--- src/rtl/hold_fifo_pkg.sv ---
// rtl/hold_fifo_pkg.sv - shared state encoding, widths and helpers for hold_fifo_arb
package hold_fifo_pkg;

  typedef enum logic {
    IDLE  = 1'b0,
    GRANT = 1'b1
  } arb_state_e;

  localparam int DATA_W = 32;
  localparam int CNT_W  = 8;

  // Index of the set bit in a onehot vector of up to 8 channels; 0 when empty.
  function automatic logic [7:0] onehot_idx(logic [7:0] oh);
    logic [7:0] idx;
    idx = '0;
    for (int i = 0; i < 8; i++) begin
      if (oh[i]) idx = 8'(i);
    end
    return idx;
  endfunction

endpackage

--- src/rtl/hold_fifo_arb_rr_pick.sv ---
// rtl/hold_fifo_arb_rr_pick.sv - combinational round-robin picker, first request after last_i
module rr_pick #(
  parameter int N = 4,
  parameter int W = 3
) (
  input  logic [N-1:0] req_i,
  input  logic [W-1:0] last_i,
  output logic [N-1:0] gnt_o,
  output logic         vld_o
);

  logic [N-1:0] gnt;
  logic         found;

  // Walk offsets 1..N from last_i; the first requesting channel wins.
  always_comb begin
    gnt   = '0;
    found = 1'b0;
    for (int off = 1; off <= N; off++) begin
      for (int j = 0; j < N; j++) begin
        if (!found && req_i[j] && (((int'(last_i) + off) % N) == j)) begin
          gnt[j] = 1'b1;
          found  = 1'b1;
        end
      end
    end
  end

  assign gnt_o = gnt;
  assign vld_o = found;

endmodule

--- src/rtl/hold_fifo_arb.sv ---
// rtl/hold_fifo_arb.sv - round-robin burst drain of N_CH hold FIFOs into one tagged write port
// Optional HOLD_FIFO_ARB_PRIO0_EN: channel 0 wins every idle scan while non-empty.
module hold_fifo_arb
  import hold_fifo_pkg::*;
#(
  parameter int N_CH      = 4,
  parameter int BURST_MAX = 16,
  parameter int CH_W      = 3
) (
  input  logic                   clk_i,
  input  logic                   reset_n_i,
  input  logic [N_CH-1:0]        ch_empty_i,
  input  logic [DATA_W*N_CH-1:0] ch_dat_i,
  output logic [N_CH-1:0]        ch_rd_o,
  input  logic                   fifo_full_i,
  output logic                   fifo_wr_o,
  output logic [DATA_W-1:0]      fifo_wr_dat_o,
  output logic [CH_W-1:0]        fifo_wr_ch_o,
  output logic [N_CH-1:0]        grant_o
);

  localparam logic [CNT_W-1:0] BURST_LIM = CNT_W'(BURST_MAX);
  localparam logic [CH_W-1:0]  LAST_RST  = CH_W'(N_CH - 1);

  arb_state_e          state_q, state_d;
  logic [N_CH-1:0]     grant_q, grant_d;
  logic [CH_W-1:0]     g_q, g_d;
  logic [CH_W-1:0]     last_q, last_d;
  logic [CNT_W-1:0]    cnt_q, cnt_d;
  logic [N_CH-1:0]     rd_d1_q, rd_d1_d;
  logic [CH_W-1:0]     tag_d1_q, tag_d1_d;
  logic                wr_q, wr_d;
  logic [DATA_W-1:0]   wr_dat_q, wr_dat_d;
  logic [CH_W-1:0]     wr_ch_q, wr_ch_d;

  logic [N_CH-1:0]     req;
  logic [N_CH-1:0]     pick_req;
  logic [N_CH-1:0]     pick_gnt;
  logic                pick_vld;
  logic [N_CH-1:0]     sel_gnt;
  logic                sel_vld;
  logic                g_empty;
  logic                rd_en;
  logic [N_CH-1:0]     rd_vec;

  assign req = ~ch_empty_i;

`ifdef HOLD_FIFO_ARB_PRIO0_EN
  assign pick_req = {req[N_CH-1:1], 1'b0};
`else
  assign pick_req = req;
`endif

  rr_pick #(
    .N (N_CH),
    .W (CH_W)
  ) u_rr_pick (
    .req_i  (pick_req),
    .last_i (last_q),
    .gnt_o  (pick_gnt),
    .vld_o  (pick_vld)
  );

  always_comb begin
    sel_gnt = pick_gnt;
    sel_vld = pick_vld;
`ifdef HOLD_FIFO_ARB_PRIO0_EN
    if (req[0]) begin
      sel_gnt = {{(N_CH-1){1'b0}}, 1'b1};
      sel_vld = 1'b1;
    end
`endif
  end

  // Read strobe is combinational so a full or empty flag stalls in the same cycle.
  always_comb begin
    g_empty = |(ch_empty_i & grant_q);
    rd_en   = reset_n_i && (state_q == GRANT) && !g_empty && !fifo_full_i
              && (cnt_q < BURST_LIM);
    rd_vec  = rd_en ? grant_q : '0;
  end

  assign ch_rd_o = rd_vec;

  always_comb begin
    state_d = state_q;
    grant_d = grant_q;
    g_d     = g_q;
    last_d  = last_q;
    cnt_d   = cnt_q;
    case (state_q)
      IDLE: begin
        if (sel_vld) begin
          state_d = GRANT;
          grant_d = sel_gnt;
          g_d     = CH_W'(onehot_idx(8'(sel_gnt)));
          cnt_d   = '0;
        end
      end
      GRANT: begin
        if (rd_en) cnt_d = cnt_q + 1'b1;
        // Leaving on the final read keeps the gap between grants at one cycle.
        if (g_empty || (cnt_d == BURST_LIM)) begin
          state_d = IDLE;
          grant_d = '0;
          last_d  = g_q;
        end
      end
      default: state_d = IDLE;
    endcase
  end

  always_comb begin
    rd_d1_d  = rd_vec;
    tag_d1_d = g_q;
    wr_d     = |rd_d1_q;
    wr_dat_d = wr_dat_q;
    wr_ch_d  = wr_ch_q;
    if (|rd_d1_q) begin
      wr_dat_d = '0;
      for (int k = 0; k < N_CH; k++) begin
        if (rd_d1_q[k]) wr_dat_d = ch_dat_i[k*DATA_W +: DATA_W];
      end
      wr_ch_d = tag_d1_q;
    end
  end

  always_ff @(posedge clk_i) begin
    if (!reset_n_i) begin
      state_q  <= IDLE;
      grant_q  <= '0;
      g_q      <= '0;
      last_q   <= LAST_RST;
      cnt_q    <= '0;
      rd_d1_q  <= '0;
      tag_d1_q <= '0;
      wr_q     <= 1'b0;
      wr_dat_q <= '0;
      wr_ch_q  <= '0;
    end else begin
      state_q  <= state_d;
      grant_q  <= grant_d;
      g_q      <= g_d;
      last_q   <= last_d;
      cnt_q    <= cnt_d;
      rd_d1_q  <= rd_d1_d;
      tag_d1_q <= tag_d1_d;
      wr_q     <= wr_d;
      wr_dat_q <= wr_dat_d;
      wr_ch_q  <= wr_ch_d;
    end
  end

  assign grant_o       = grant_q;
  assign fifo_wr_o     = wr_q;
  assign fifo_wr_dat_o = wr_dat_q;
  assign fifo_wr_ch_o  = wr_ch_q;

endmodule

--- config.mk ---
export PLATFORM = ihp-sg13g2
export DESIGN_NAME = hold_fifo_arb
export DESIGN_NICKNAME = d
export VERILOG_FILES = /design/src/rtl/hold_fifo_pkg.sv /design/src/rtl/hold_fifo_arb_rr_pick.sv /design/src/rtl/hold_fifo_arb.sv
export SDC_FILE = /design/constraint.sdc
export NUM_CORES = 1
export LEC_CHECK = 0
export BUFFER_PORTS_ARGS = -buffer_cell sg13g2_buf_2
export CAP_MARGIN = 15
export CORE_MARGIN = 24
export CORE_UTILIZATION = 44
export CTS_CLUSTER_SIZE = 5
export DETAILED_ROUTE_END_ITERATION = 10
export PLACE_DENSITY_LB_ADDON = 0.25
export SYNTH_ARGS = -nofsm -noshare
export SYNTH_HDL_FRONTEND = slang
export SYNTH_HIERARCHICAL = 1
export SYNTH_SLANG_ARGS = --single-unit
--- constraint.sdc ---
create_clock -name clk_i -period 1.1 [get_ports clk_i]
set_input_delay 0.055 -clock clk_i [delete_from_list [all_inputs] [get_ports clk_i]]
set_output_delay 0.055 -clock clk_i [all_outputs]
set_load 0.005 [all_outputs]
**Word level (Yosys, flattened, before mapping)**

Index checks and enable logic that the tools add are counted.

- Register bits: 61
- Output and inout bits: 44

- $add $sub $neg: 5
- Order comparisons: 1
- Equality and inequality tests: 15
- Mux-type cells: 49
- Bitwise operators: 7
- Reductions and logical operators: 66

Operator list:

| kind | count |
|---|---|
| $logic_not 32->1 | 4 |
| $mux 32 | 4 |
| $logic_and 1x1->1 | 35 |
| $mux 1 | 34 |
| $eq 3x3->1 const B | 8 |
| $mux 8 | 3 |
| $logic_not 1->1 | 17 |
| $pmux 8 s2 | 1 |
| $eq 3x2->1 const B | 4 |
| $mux 4 | 3 |
| $add 8x1->8 const B | 1 |
| $eq 8x5->1 const B | 1 |
| $lt 8x5->1 const B | 1 |
| $pmux 4 s2 | 1 |
| $reduce_or 2->1 | 4 |
| $reduce_or 4->1 | 2 |
| $mux 3 | 2 |
| $reduce_and 2->1 | 3 |
| $add 2x1->2 const B | 2 |
| $add 2x2->2 const B | 2 |
| $and 1x1->1 const A | 4 |
| $and 4x4->4 | 1 |
| $not 4->4 | 1 |
| $ne 2x1->1 const B | 1 |
| 4 further kinds | 4 |

**Logic depth before layout (Yosys ltp)**

Gate-level depths: netlist of run 1.

- Depth in word-level cells: 68
- Gate-level depth with buffers: 7
- Gate-level depth less buffers: 7

**Cells and area by module**

Netlist of run 1, hierarchy kept.

Modules (own cells, without submodules):

| module | instances | cells each | area each (µm²) | sequential area each (µm²) |
|---|---|---|---|---|
| hold_fifo_arb | 1 | 349 | 5758.8 | 2841.4 |
| rr_pick | 1 | 22 | 217.7 | 0.0 |

**Worst setup path before layout of run 1**

OpenSTA, ideal clock, no wires.

- Path kind: register to register
- From: register state_q
- To: register last_q[0]
- Data arrival time: 0.966 ns
- Data required time: 0.978 ns
- Slack: 0.012 ns
- Stages on the path, launching flop included: 7
- Path buffers: 1
- Clock period less this slack: 1.088 ns
- Path through: dfrbpq_1 nand2b_2 or3_1 a21o_1 a221oi_1 buf_2 mux2_1

- Cells in the longest elaborated chain, start to end: 9

Ends and longest elaborated chain:

| item | line | source |
|---|---|---|
| from (decl) | hold_fifo_arb.sv:25 | `arb_state_e state_q, state_d;` |
| from (signal assigned) | hold_fifo_arb.sv:141 | `state_q <= state_d;` |
| $logic_and 1x1->1 (3 in series) | hold_fifo_arb.sv:78 | `rd_en = reset_n_i && (state_q == GRANT) && !g_empty && !fifo_full_i` |
| $logic_and 1x1->1 | hold_fifo_arb.sv:79 | `&& (cnt_q < BURST_LIM);` |
| $mux 8 | hold_fifo_arb.sv:101 | `if (rd_en) cnt_d = cnt_q + 1'b1;` |
| $mux 8 | hold_fifo_arb.sv:91 | `case (state_q)` |
| $eq 8x5->1 | hold_fifo_arb.sv:103 | `if (g_empty \|\| (cnt_d == BURST_LIM)) begin` |
| $logic_or 1x1->1 | hold_fifo_arb.sv:103 |  |
| $reduce_and 2->1 (no source line) (*) | n/a |  |
| to (signal assigned) | hold_fifo_arb.sv:144 | `last_q <= last_d;` |
| to (decl) | hold_fifo_arb.sv:28 | `logic [CH_W-1:0] last_q, last_d;` |

Mark *: on every way between the ends. The rest lies on a longest branch, timed or not. The select of a mux whose other input is x is not followed.
A chain may end at the register's enable or synchronous reset.

**Worst setup path after layout of run 1**

- From: register cnt_q[7]
- To: output port ch_rd_o[2]

- Cells in the longest elaborated chain, start to end: 3

Ends and longest elaborated chain:

| item | line | source |
|---|---|---|
| from (decl) | hold_fifo_arb.sv:29 | `logic [CNT_W-1:0] cnt_q, cnt_d;` |
| from (signal assigned) | hold_fifo_arb.sv:145 | `cnt_q <= cnt_d;` |
| $lt 8x5->1 | hold_fifo_arb.sv:79 |  |
| $logic_and 1x1->1 | hold_fifo_arb.sv:79 |  |
| $mux 4 | hold_fifo_arb.sv:80 | `rd_vec = rd_en ? grant_q : '0;` |
| to (decl) | hold_fifo_arb.sv:14 | `output logic [N_CH-1:0] ch_rd_o,` |

Every way passes these cells.

==> flow_summary.toml, run 1 <==
[route]
dr.pass1.iters = 4
via_per_inst = 5.56
drc_errors = 0
routedWlPerCell_um = 27.0
via_count = 3979
wl_um = 19300
drt_iter0_markers = 342
drtAntennaViolNets = 0

[timing]
rsz0062_at_grt = "true"
fmax_mhz = 762
worst_slew_pin_slew_ns = 0.256
setup_tns_ns = -1.66
drv_fanout = 1
fin_crit_ns = 1.31
skew_ns = 0.00410
layout_setup_ws_ns = -0.213
slew_headroom_pct = 89.8
fin_crit_sh_pct = 119
setup_violations = 18
hold_viol = 0
drv_slew = 0

[clock_network]
clockBufferDepth = 2
htreeDepth = 4
clock_sinks = 58
clock-root-buffer = "buf_4"
cts_made_buffers = 17
worstSkewPairLatency_ns = 0.33
cts_tree = "done"
path_clk_slew_ns = 0.03

[power]
p_switching_mw = 0.882
seq_power_share_pct = 56.2
swShare_pct = 16.9
comb_power_share_pct = 10.7
p_per_area_nw_per_um2 = 542
p_leak_nw = 299
power.internal_mw = 4.35
p_clk_share_pct = 33.1
ir_worst_vdd_v = 0.00574

[yosys]
netlist_instances = 371
synth-simple-area-share_pct = 24.8
postSynthAreaPerCell_um2 = 16.1
synth_top_area_cell = "dfrbpq_1"
synth_area_um2 = 5980
synth.yosys.seq_area_share_pct = 47.5
synth_xor_area_share_pct = 0.243
synthMuxAreaShare_pct = 0.911
synth.distinct_cells = 31
ys_warn_count = 4
synthTopCellsByArea = "dfrbpq_1, a221oi_1, nor3_1, nor2b_1, nor2_1"
ys_ff_latch = 58
synth_comb_area_leader = "simple AND/OR/NAND/NOR gates"
synth_compound_area_share_pct = 20.5
netlist.area_leader.share_pct = 47.5

[global_routing]
grt_pass1_wl_um = 28200
grt_overflow = 0
antenna_found_initial = 0
grt_max_degree = 17
grt_usage_pct = 9.51
grt_pass1_vias = 3948

[die]
ios = 179
die-area_um2 = 27100
die_h_um = 165
start_util_pct = 45.4
die-width_um = 165
core_area_um2 = 13200
rows = 30
nWellTaps = 0

[final_layout]
final_nets = 847
drive_gt1_share_pct = 33.5
area_growth_pct = 61.7
fin_cells = 716
nFillCells = 595
stdcell_area_um2 = 9660
fin_util_pct = 73.4
n_antenna_cell = 0

[min_path]
min_path_type = "in -> reg"
hp-start = "ch_dat_i[72]"

[outcome]
status = "finished, violations left"
violations = "max-fanout violations, negative setup slack"

[worst_setup_path]
worstPathRequired_ns = 1.04
crit_path_max_fanout = 4
end_kind = "primary output"
slowest_stage = "dfrbpq_1"
worst-path-buf-inv = 3
reg2reg_from = "cnt_q[4]"
crit_chain = "or3_1 > nor3_2 > buf_2 > and2_2 > buf_8 > and2_1 > buf_2"
worstPathArrival_ns = 1.26
slowest_delay_ns = 0.17
worst_path_most_repeated_cell = "buf_2"
crit_family = "simple AND/OR/NAND/NOR gates"
setup.worst_path.start = "cnt_q[7]"
cp-start-kind = "flop"
worstSetupPathType = "reg -> out"

[placed_design]
dp_hpwl_um = 15100
port_buffers = 177
placed_area_um2 = 8340
finalWeightedCongestion = 0.586
dpl.cell_count = 647

[job]
drv_cap = 0
==> power by group through the flow <==
stage          clock network (mW)  logic, mW  registers, mW
3_5_place_dp                    0      0.434           2.97
3_3_place_gp                    0      0.422           2.97
6_report                     1.73      0.562           2.94
5_1_grt                      1.88      0.609           2.94
4_1_cts                      1.77      0.532           2.94
2_1_floorplan                   0      0.172           2.97
==> routing by layer <==
layer	routed length, um	GRT usage, %	vias to the layer above
Metal1	-	-	2047
Metal4	932	0.373	0
Metal5	0	0	-
Metal2	10400	25.4	1788
Metal3	7980	13.6	144
==> cells in the final DEF (no fill, tap or decap), types with 2 or more instances in the layout <==
master / netlist / final
a21o_1: 3 / 3
a21oi_1: 15 / 15
a221oi_1: 67 / 67
a22oi_1: 3 / 3
and2_1: 19 / 18
buf_1: 24 / 59
buf_2: 9 / 192
buf_4: 0 / 4
buf_8: 1 / 24
dfrbpq_1: 58 / 56
dfrbpq_2: 0 / 2
dlygate4sd3_1: 0 / 36
inv_1: 12 / 18
mux2_1: 3 / 3
nand2_1: 8 / 8
nand2b_1: 7 / 7
nand2b_2: 2 / 2
nand3_1: 2 / 2
nor2_1: 40 / 39
nor2b_1: 36 / 36
nor3_1: 43 / 33
nor3_2: 1 / 11
o21ai_1: 5 / 5
or2_1: 2 / 2
or3_1: 2 / 2
tiehi: 1 / 58
==> cells by family after synthesis <==
group / after synthesis
AO/OA/AOI/OAI: 93
XOR/XNOR: 1
buffers and inverters: 46
flip-flops: 58
multiplexers: 3
other: 2
AND/OR/NAND/NOR: 168
==> area by class of cell <==
| cell class | count | area, um2 | share of cell area, % |
|---|---|---|---|
| Tie cell | 59 | 428 | 4.43 |
| Clock inverter | 6 | 32.7 | 0.338 |
| Sequential cell | 58 | 2840 | 29.4 |
| Multi-Input combinational cell | 265 | 2860 | 29.6 |
| Timing Repair Buffer | 299 | 3040 | 31.4 |
| Clock buffer | 17 | 392 | 4.06 |
| Inverter | 12 | 65.3 | 0.676 |
==> through the flow <==
stage                     worst slack (ns)  hold slack [ns]  total power, mW
after floorplan                     0.0120            0.210             3.14
after global routing                -0.295          0.00509             5.43
final                               -0.213           0.0166             5.23
after CTS                           -0.207         0.000935             5.24
after global placement             0.00891            0.262             3.39
after detailed placement           -0.0342            0.265             3.40
==> what timing repair did <==
action                                  4_1_cts  5_1_grt
hold endpoints to repair                     32        1
setup buffers                                 6        6
pin swaps                                     9        8
endpoints found under the setup margin       13       48
gates resized for setup                      11       27
hold buffers                                 35        1
cloned                                        0        0
==> worst register-to-register path, stage delays in order, from the launching register on <==
cell and delay [ns]:
dfrbpq_1 0.17, nand2b_2 0.11, buf_2 0.08, or3_1 0.12
a21o_1 0.12, a221oi_1 0.16, buf_2 0.15, mux2_1 0.17
==> registers in the layout (all words and copies together), names as in the netlist <==
| signal | cells |
|---|---|
| fifo_wr_dat_o | 32 |
| cnt_q | 8 |
| grant_o | 4 |
| rd_d1_q | 4 |
| fifo_wr_ch_o | 2 |
| g_q | 2 |
| last_q | 2 |
| tag_d1_q | 2 |
| fifo_wr_o | 1 |
| state_q | 1 |
==> synth_stat cells <==
cell / n
nor2b_2: 1
buf_8: 1
mux2_1: 3
tielo: 1
buf_2: 9
nor3_2: 1
a21oi_1: 15
and4_1: 1
nand4_1: 1
a21o_1: 3
and2_1: 19
nand2_1: 8
buf_1: 24
tiehi: 1
nor2b_1: 36
and3_1: 1
nor2_1: 40
nor4_1: 1
a221oi_1: 67
nand2b_2: 2
nand2b_1: 7
o21ai_1: 5
inv_1: 12
nor3_1: 43
nand3_1: 2
dfrbpq_1: 58
or2_1: 2
or3_1: 2
xor2_1: 1
a22oi_1: 3
nand3b_1: 1
==> final timing paths <==
kind                           end  slack (ns)  depth (start not counted)
hold / removal    fifo_wr_dat_o[8]        0.02                          5
setup reg to reg         last_q[0]       -0.09                          7
hold reg to reg           cnt_q[6]        0.27                          1
setup / recovery        ch_rd_o[2]       -0.21                          7
No activity file was read; power rests on OpenSTA's default activity.
==> run 2, diff against run 1 <==
--- a/config.mk
+++ b/config.mk
@@ -9,6 +9,7 @@
 export CAP_MARGIN = 15
 export CORE_MARGIN = 24
 export CORE_UTILIZATION = 44
+export CTS_BUF_LIST = sg13g2_buf_4 sg13g2_buf_8
 export CTS_CLUSTER_SIZE = 5
 export DETAILED_ROUTE_END_ITERATION = 10
 export PLACE_DENSITY_LB_ADDON = 0.25
==> constraint.sdc (replaced) <==
create_clock -name clk_i -period 1.1 [get_ports clk_i]
set_input_delay 0.055 -clock clk_i [delete_from_list [all_inputs] [get_ports clk_i]]
set_output_delay 0.055 -clock clk_i [all_outputs]
set_load 0.02 [all_outputs]
==> flow_summary.toml, run 2 (synthesis gave the netlist of run 1 again) <==
[outcome]
status = "finished, violations left"
violations = "max-fanout violations, negative setup slack"

[worst_setup_path]
crit_family = "simple AND/OR/NAND/NOR gates"
worst-path-buf-inv = 3
reg2reg_from = "cnt_q[4]"
setup.worst_path.start = "cnt_q[7]"
crit_chain = "or3_1 > nor3_2 > buf_2 > and2_2 > buf_2 > and2_1 > buf_2"
end_kind = "primary output"
worstPathArrival_ns = 1.30
worst_path_most_repeated_cell = "buf_2"
slowest_delay_ns = 0.17
worstPathRequired_ns = 1.04
crit_path_max_fanout = 3
worstSetupPathType = "reg -> out"
cp-start-kind = "flop"
slowest_stage = "dfrbpq_1"

[route]
wl_um = 18800
drc_errors = 0
via_count = 3943
drt_iter0_markers = 330
drtAntennaViolNets = 0
routedWlPerCell_um = 26.5
metal2_length_um = 10300
wl_metal4_um = 778
dr_wl_metal3_um = 7790
dr.pass1.iters = 5
via_per_inst = 5.55

[timing]
setup_tns_ns = -1.54
setup_violations = 18
drv_slew = 0
hold_slack_ns = 0.0149
hold_viol = 0
fin_crit_sh_pct = 123
rsz0062_at_grt = "true"
layout_setup_ws_ns = -0.256
worst_slew_pin_slew_ns = 0.231
fin_crit_ns = 1.36
slew_headroom_pct = 90.8
fmax_mhz = 737
skew_ns = 0.00355
drv_fanout = 1

[power]
ir_worst_vdd_v = 0.00780
power.internal_mw = 4.34
comb_power_share_pct = 10.8
p_leak_nw = 301
fin_total_pwr_mw = 5.23
p_switching_mw = 0.891
swShare_pct = 17.0
seq_power_share_pct = 56.2
p_clk_share_pct = 32.9
p_per_area_nw_per_um2 = 548

[global_routing]
grt_max_degree = 17
grt_pass1_vias = 3876
grt_overflow = 0
grt_usage_pct = 9.20
antenna_found_initial = 0
grt_pass1_wl_um = 27400

[die]
die-width_um = 165
start_util_pct = 45.4
die_h_um = 165
core_area_um2 = 13200
nWellTaps = 0
rows = 30
die-area_um2 = 27100
ios = 179

[placed_design]
finalWeightedCongestion = 0.588
port_buffers = 177
dp_hpwl_um = 15000

[clock_network]
clockBufferDepth = 2
clock-root-buffer = "buf_4"
htreeDepth = 4
cts_tree = "done"
path_clk_slew_ns = 0.03
clock_sinks = 58
cts_made_buffers = 17
worstSkewPairLatency_ns = 0.32

[final_layout]
area_growth_pct = 59.8
n_antenna_cell = 0
fin_util_pct = 72.5
largest_register_ffs = 32
drive_gt1_share_pct = 33.4
final_nets = 841
layout_common_cells = "buf_2, a221oi_1, tiehi"
final_common_cell = "buf_2"

[min_path]
hp-start = "ch_dat_i[93]"
min_path_type = "in -> reg"

[job]
drv_cap = 0
-- run 2: cell count changes in the layout (fill, tap and decap cells not counted) --
cell and change:
buf_1 -6, buf_16 -1, buf_2 +2, buf_8 +1
dfrbpq_1 +1, dfrbpq_2 -1, dlygate4sd3_1 -2, nor3_1 +4
nor3_2 -4
-- run 2: power by group through the flow --
stage                     clock, mW  combinational (mW)  sequential (mW)
final                          1.72               0.567             2.94
after global routing           1.87               0.614             2.94
after CTS                      1.76               0.545             2.94
after detailed placement          0               0.454             2.97
after global placement            0               0.443             2.97
after floorplan                   0               0.174             2.99
-- run 2: worst min-delay path: cells and delay by family --
family | cells | cell delay [ns]
AOI/OAI and AO/OA | 1 | 0.06
buffers and inverters | 1 | 0.06
and+or+nand+nor | 3 | 0.13
-- run 2: path summary, 6_finish.rpt --
path	endpoint	slack, ns	depth (start not counted)
hold reg to reg	cnt_q[7]	0.27	1
hold / removal	fifo_wr_dat_o[29]	0.01	5
setup / recovery	ch_rd_o[0]	-0.26	7
setup reg to reg	last_q[1]	-0.07	7
-- run 2: repair_timing --
action / 4_1_cts / 5_1_grt
hold buffers: 34 / 0
endpoints found under the hold margin: 33 / 0
gates resized for setup: 8 / 22
setup endpoints to repair: 14 / 48
setup buffers: 6 / 8
pin swaps: 2 / 13
-- run 2: metal layers --
metal   share of wire [%]  GRT usage (%)  up-vias
Metal5                  0              0        -
Metal4                4.1          0.322        0
Metal3                 41           13.4      106
Metal2                 54           24.4     1796
Metal1                  -              -     2041
-- run 2: stage by stage --
stage | setup slack, ns | cell area (um2) | cells
6_report | -0.256 | 9550 | 710
3_3_place_gp | 0.00625 | 8340 | 642
2_1_floorplan | 0.0120 | 6390 | 428
5_1_grt | -0.331 | 9550 | 710
3_5_place_dp | -0.0361 | 8340 | 642
4_1_cts | -0.246 | 9420 | 705
-- run 2: cell type report --
type / count / area [um2]
Clock buffer: 17 / 392
Fill cell: 617 / 3620
Tie cell: 59 / 428
Clock inverter: 6 / 32.7
Inverter: 12 / 65.3
Sequential cell: 58 / 2840
Timing Repair Buffer: 293 / 2960
Multi-Input combinational cell: 265 / 2840
==> run 3, diff against run 2 <==
--- a/config.mk
+++ b/config.mk
@@ -7,12 +7,13 @@
 export LEC_CHECK = 0
 export BUFFER_PORTS_ARGS = -buffer_cell sg13g2_buf_2
 export CAP_MARGIN = 15
-export CORE_MARGIN = 24
 export CORE_UTILIZATION = 44
 export CTS_BUF_LIST = sg13g2_buf_4 sg13g2_buf_8
 export CTS_CLUSTER_SIZE = 5
 export DETAILED_ROUTE_END_ITERATION = 10
 export PLACE_DENSITY_LB_ADDON = 0.25
+export SETUP_SLACK_MARGIN = 0.05
+export SLEW_MARGIN = 0
 export SYNTH_ARGS = -nofsm -noshare
 export SYNTH_HDL_FRONTEND = slang
 export SYNTH_HIERARCHICAL = 1
==> flow_summary.toml, run 3 (synthesis gave the netlist of run 1 again) <==
[final_layout]
area_growth_pct = 65.5
largest_register_ffs = 32
nFillCells = 583
final_common_cell = "buf_2"
drive_gt1_share_pct = 36.6
n_antenna_cell = 0
layout_common_cells = "buf_2, a221oi_1, tiehi"
final_nets = 848

[global_routing]
grt_usage_pct = 10.4
grt_max_degree = 17
grt_pass1_vias = 4000
grt_overflow = 0
grt_pass1_wl_um = 27500
antenna_found_initial = 0

[worst_setup_path]
r2r_cells = 7
slowest_stage = "dfrbpq_2"
regToRegSetupSlack_ns = -0.08
worst_path_most_repeated_cell = "buf_2"
worstPathRequired_ns = 1.04
reg2reg_from = "cnt_q[7]"
crit_chain = "or3_1 > nor3_2 > buf_2 > and2_2 > buf_2 > and2_1 > buf_2"
worst-path-buf-inv = 3
cp-start-kind = "flop"
crit_path_max_fanout = 4
worstSetupPathType = "reg -> out"
worstPathArrival_ns = 1.32
crit_family = "simple AND/OR/NAND/NOR gates"
reg2reg_to = "last_q[0]"
end_kind = "primary output"
slowest_delay_ns = 0.18

[die]
die_h_um = 152
ios = 179
die-area_um2 = 23000
core_area_um2 = 13200
nWellTaps = 0
die-width_um = 152
rows = 30
start_util_pct = 45.4

[timing]
setup_tns_ns = -1.46
setup_violations = 13
fin_crit_sh_pct = 125
fmax_mhz = 729
worst_slew_pin_slew_ns = 0.264
slew_headroom_pct = 89.5
layout_setup_ws_ns = -0.271
hold_viol = 0
skew_ns = 0.00607
drv_fanout = 1
drv_slew = 0
rsz0062_at_grt = "true"
fin_crit_ns = 1.37

[clock_network]
htreeDepth = 4
cts_tree = "done"
cts_made_buffers = 17
clock-root-buffer = "buf_4"
worstSkewPairLatency_ns = 0.33
clockBufferDepth = 2
clock_sinks = 58
path_clk_slew_ns = 0.03

[route]
dr.pass1.iters = 5
routedWlPerCell_um = 26.3
drt_iter0_markers = 366
drtAntennaViolNets = 0
dr_wl_metal3_um = 7600
wl_metal4_um = 1110
drc_errors = 0
wl_um = 19100
metal2_length_um = 10400
via_count = 4179
via_per_inst = 5.76

[outcome]
violations = "max-fanout violations, negative setup slack"
status = "finished, violations left"

[min_path]
hold_end = "fifo_wr_dat_o[18]"
worstHoldPathCells = 5
hp-start = "ch_dat_i[82]"
min_path_type = "in -> reg"

[power]
p_leak_nw = 290
ir_worst_vdd_v = 0.0293
p_per_area_nw_per_um2 = 538
fin_total_pwr_mw = 5.32

[placed_design]
dp_hpwl_um = 13800
finalWeightedCongestion = 0.600
port_buffers = 177

[job]
drv_cap = 0
==> run 3: cell types whose count changed in the layout (fill, tap and decap cells not counted), sizes merged <==
cell	previous run	this run
dlygate4sd3	34	35
inv	18	26
buf	276	282
==> run 3: layout make-up <==
class / count / area [um2] / area share [%]
Clock buffer: 17 / 392 / 3.96
Clock inverter: 14 / 76.2 / 0.770
Inverter: 12 / 65.3 / 0.660
Multi-Input combinational cell: 265 / 2890 / 29.3
Sequential cell: 58 / 2860 / 28.9
Tie cell: 59 / 428 / 4.33
Timing Repair Buffer: 300 / 3180 / 32.2
==> run 3: how the worst max path moves through the flow <==
stage / slack (ns) / startpoint / depth (start not counted) / endpoint
4_1_cts: -0.27 / cnt_q[7] / 7 / ch_rd_o[2]
3_5_place_dp: -0.06 / cnt_q[5] / 7 / ch_rd_o[2]
6_report: -0.27 / cnt_q[7] / 7 / ch_rd_o[0]
5_1_grt: -0.36 / cnt_q[7] / 7 / ch_rd_o[2]
3_3_place_gp: 0.007 / cnt_q[7] / 7 / ch_rd_o[1]
2_1_floorplan: 0.05 / cnt_q[4] / 6 / last_q[0]
==> run 3: report_power, final <==
part	internal (mW)	switching [mW]
Combinational	0.320	0.256
Clock	1.13	0.674
Sequential	2.92	0.0219
Total	4.37	0.952
==> run 3: worst min-delay path, delay by kind of cell <==
kind / cells / cell delay [ns]
simple gates: 3 / 0.12
buf+inv: 1 / 0.06
compound gates: 1 / 0.06
==> run 3: layer usage <==
| metal | vias up | share of wire, % | track usage, % |
|---|---|---|---|
| Metal4 | 0 | 5.8 | 0.237 |
| Metal1 | 2065 | - | - |
| Metal2 | 1932 | 54 | 28.2 |
| Metal5 | - | 0 | 0 |
| Metal3 | 182 | 40 | 15.0 |
==> run 3: repair_timing <==
action,CTS,global route
setup endpoints to repair,28,56
pin swaps,7,19
hold buffers,34,1
hold endpoints to repair,33,1
gates resized for setup,13,46
setup buffers,9,9
==> run 3: stage by stage <==
| stage | utilization [%] | cell area (um2) | worst slack (ns) | hold slack, ns | std cells |
|---|---|---|---|---|---|
| floorplan | - | 6400 | 0.0501 | 0.215 | 428 |
| global placement | 63.4 | 8360 | 0.00708 | 0.261 | 643 |
| detailed placement | 63.4 | 8360 | -0.0613 | 0.266 | 643 |
| CTS | 72.3 | 9520 | -0.265 | 0.00182 | 716 |
| global route | 75.1 | 9890 | -0.357 | 0.00242 | 725 |
| finish | 75.1 | 9890 | -0.271 | 0.00680 | 725 |
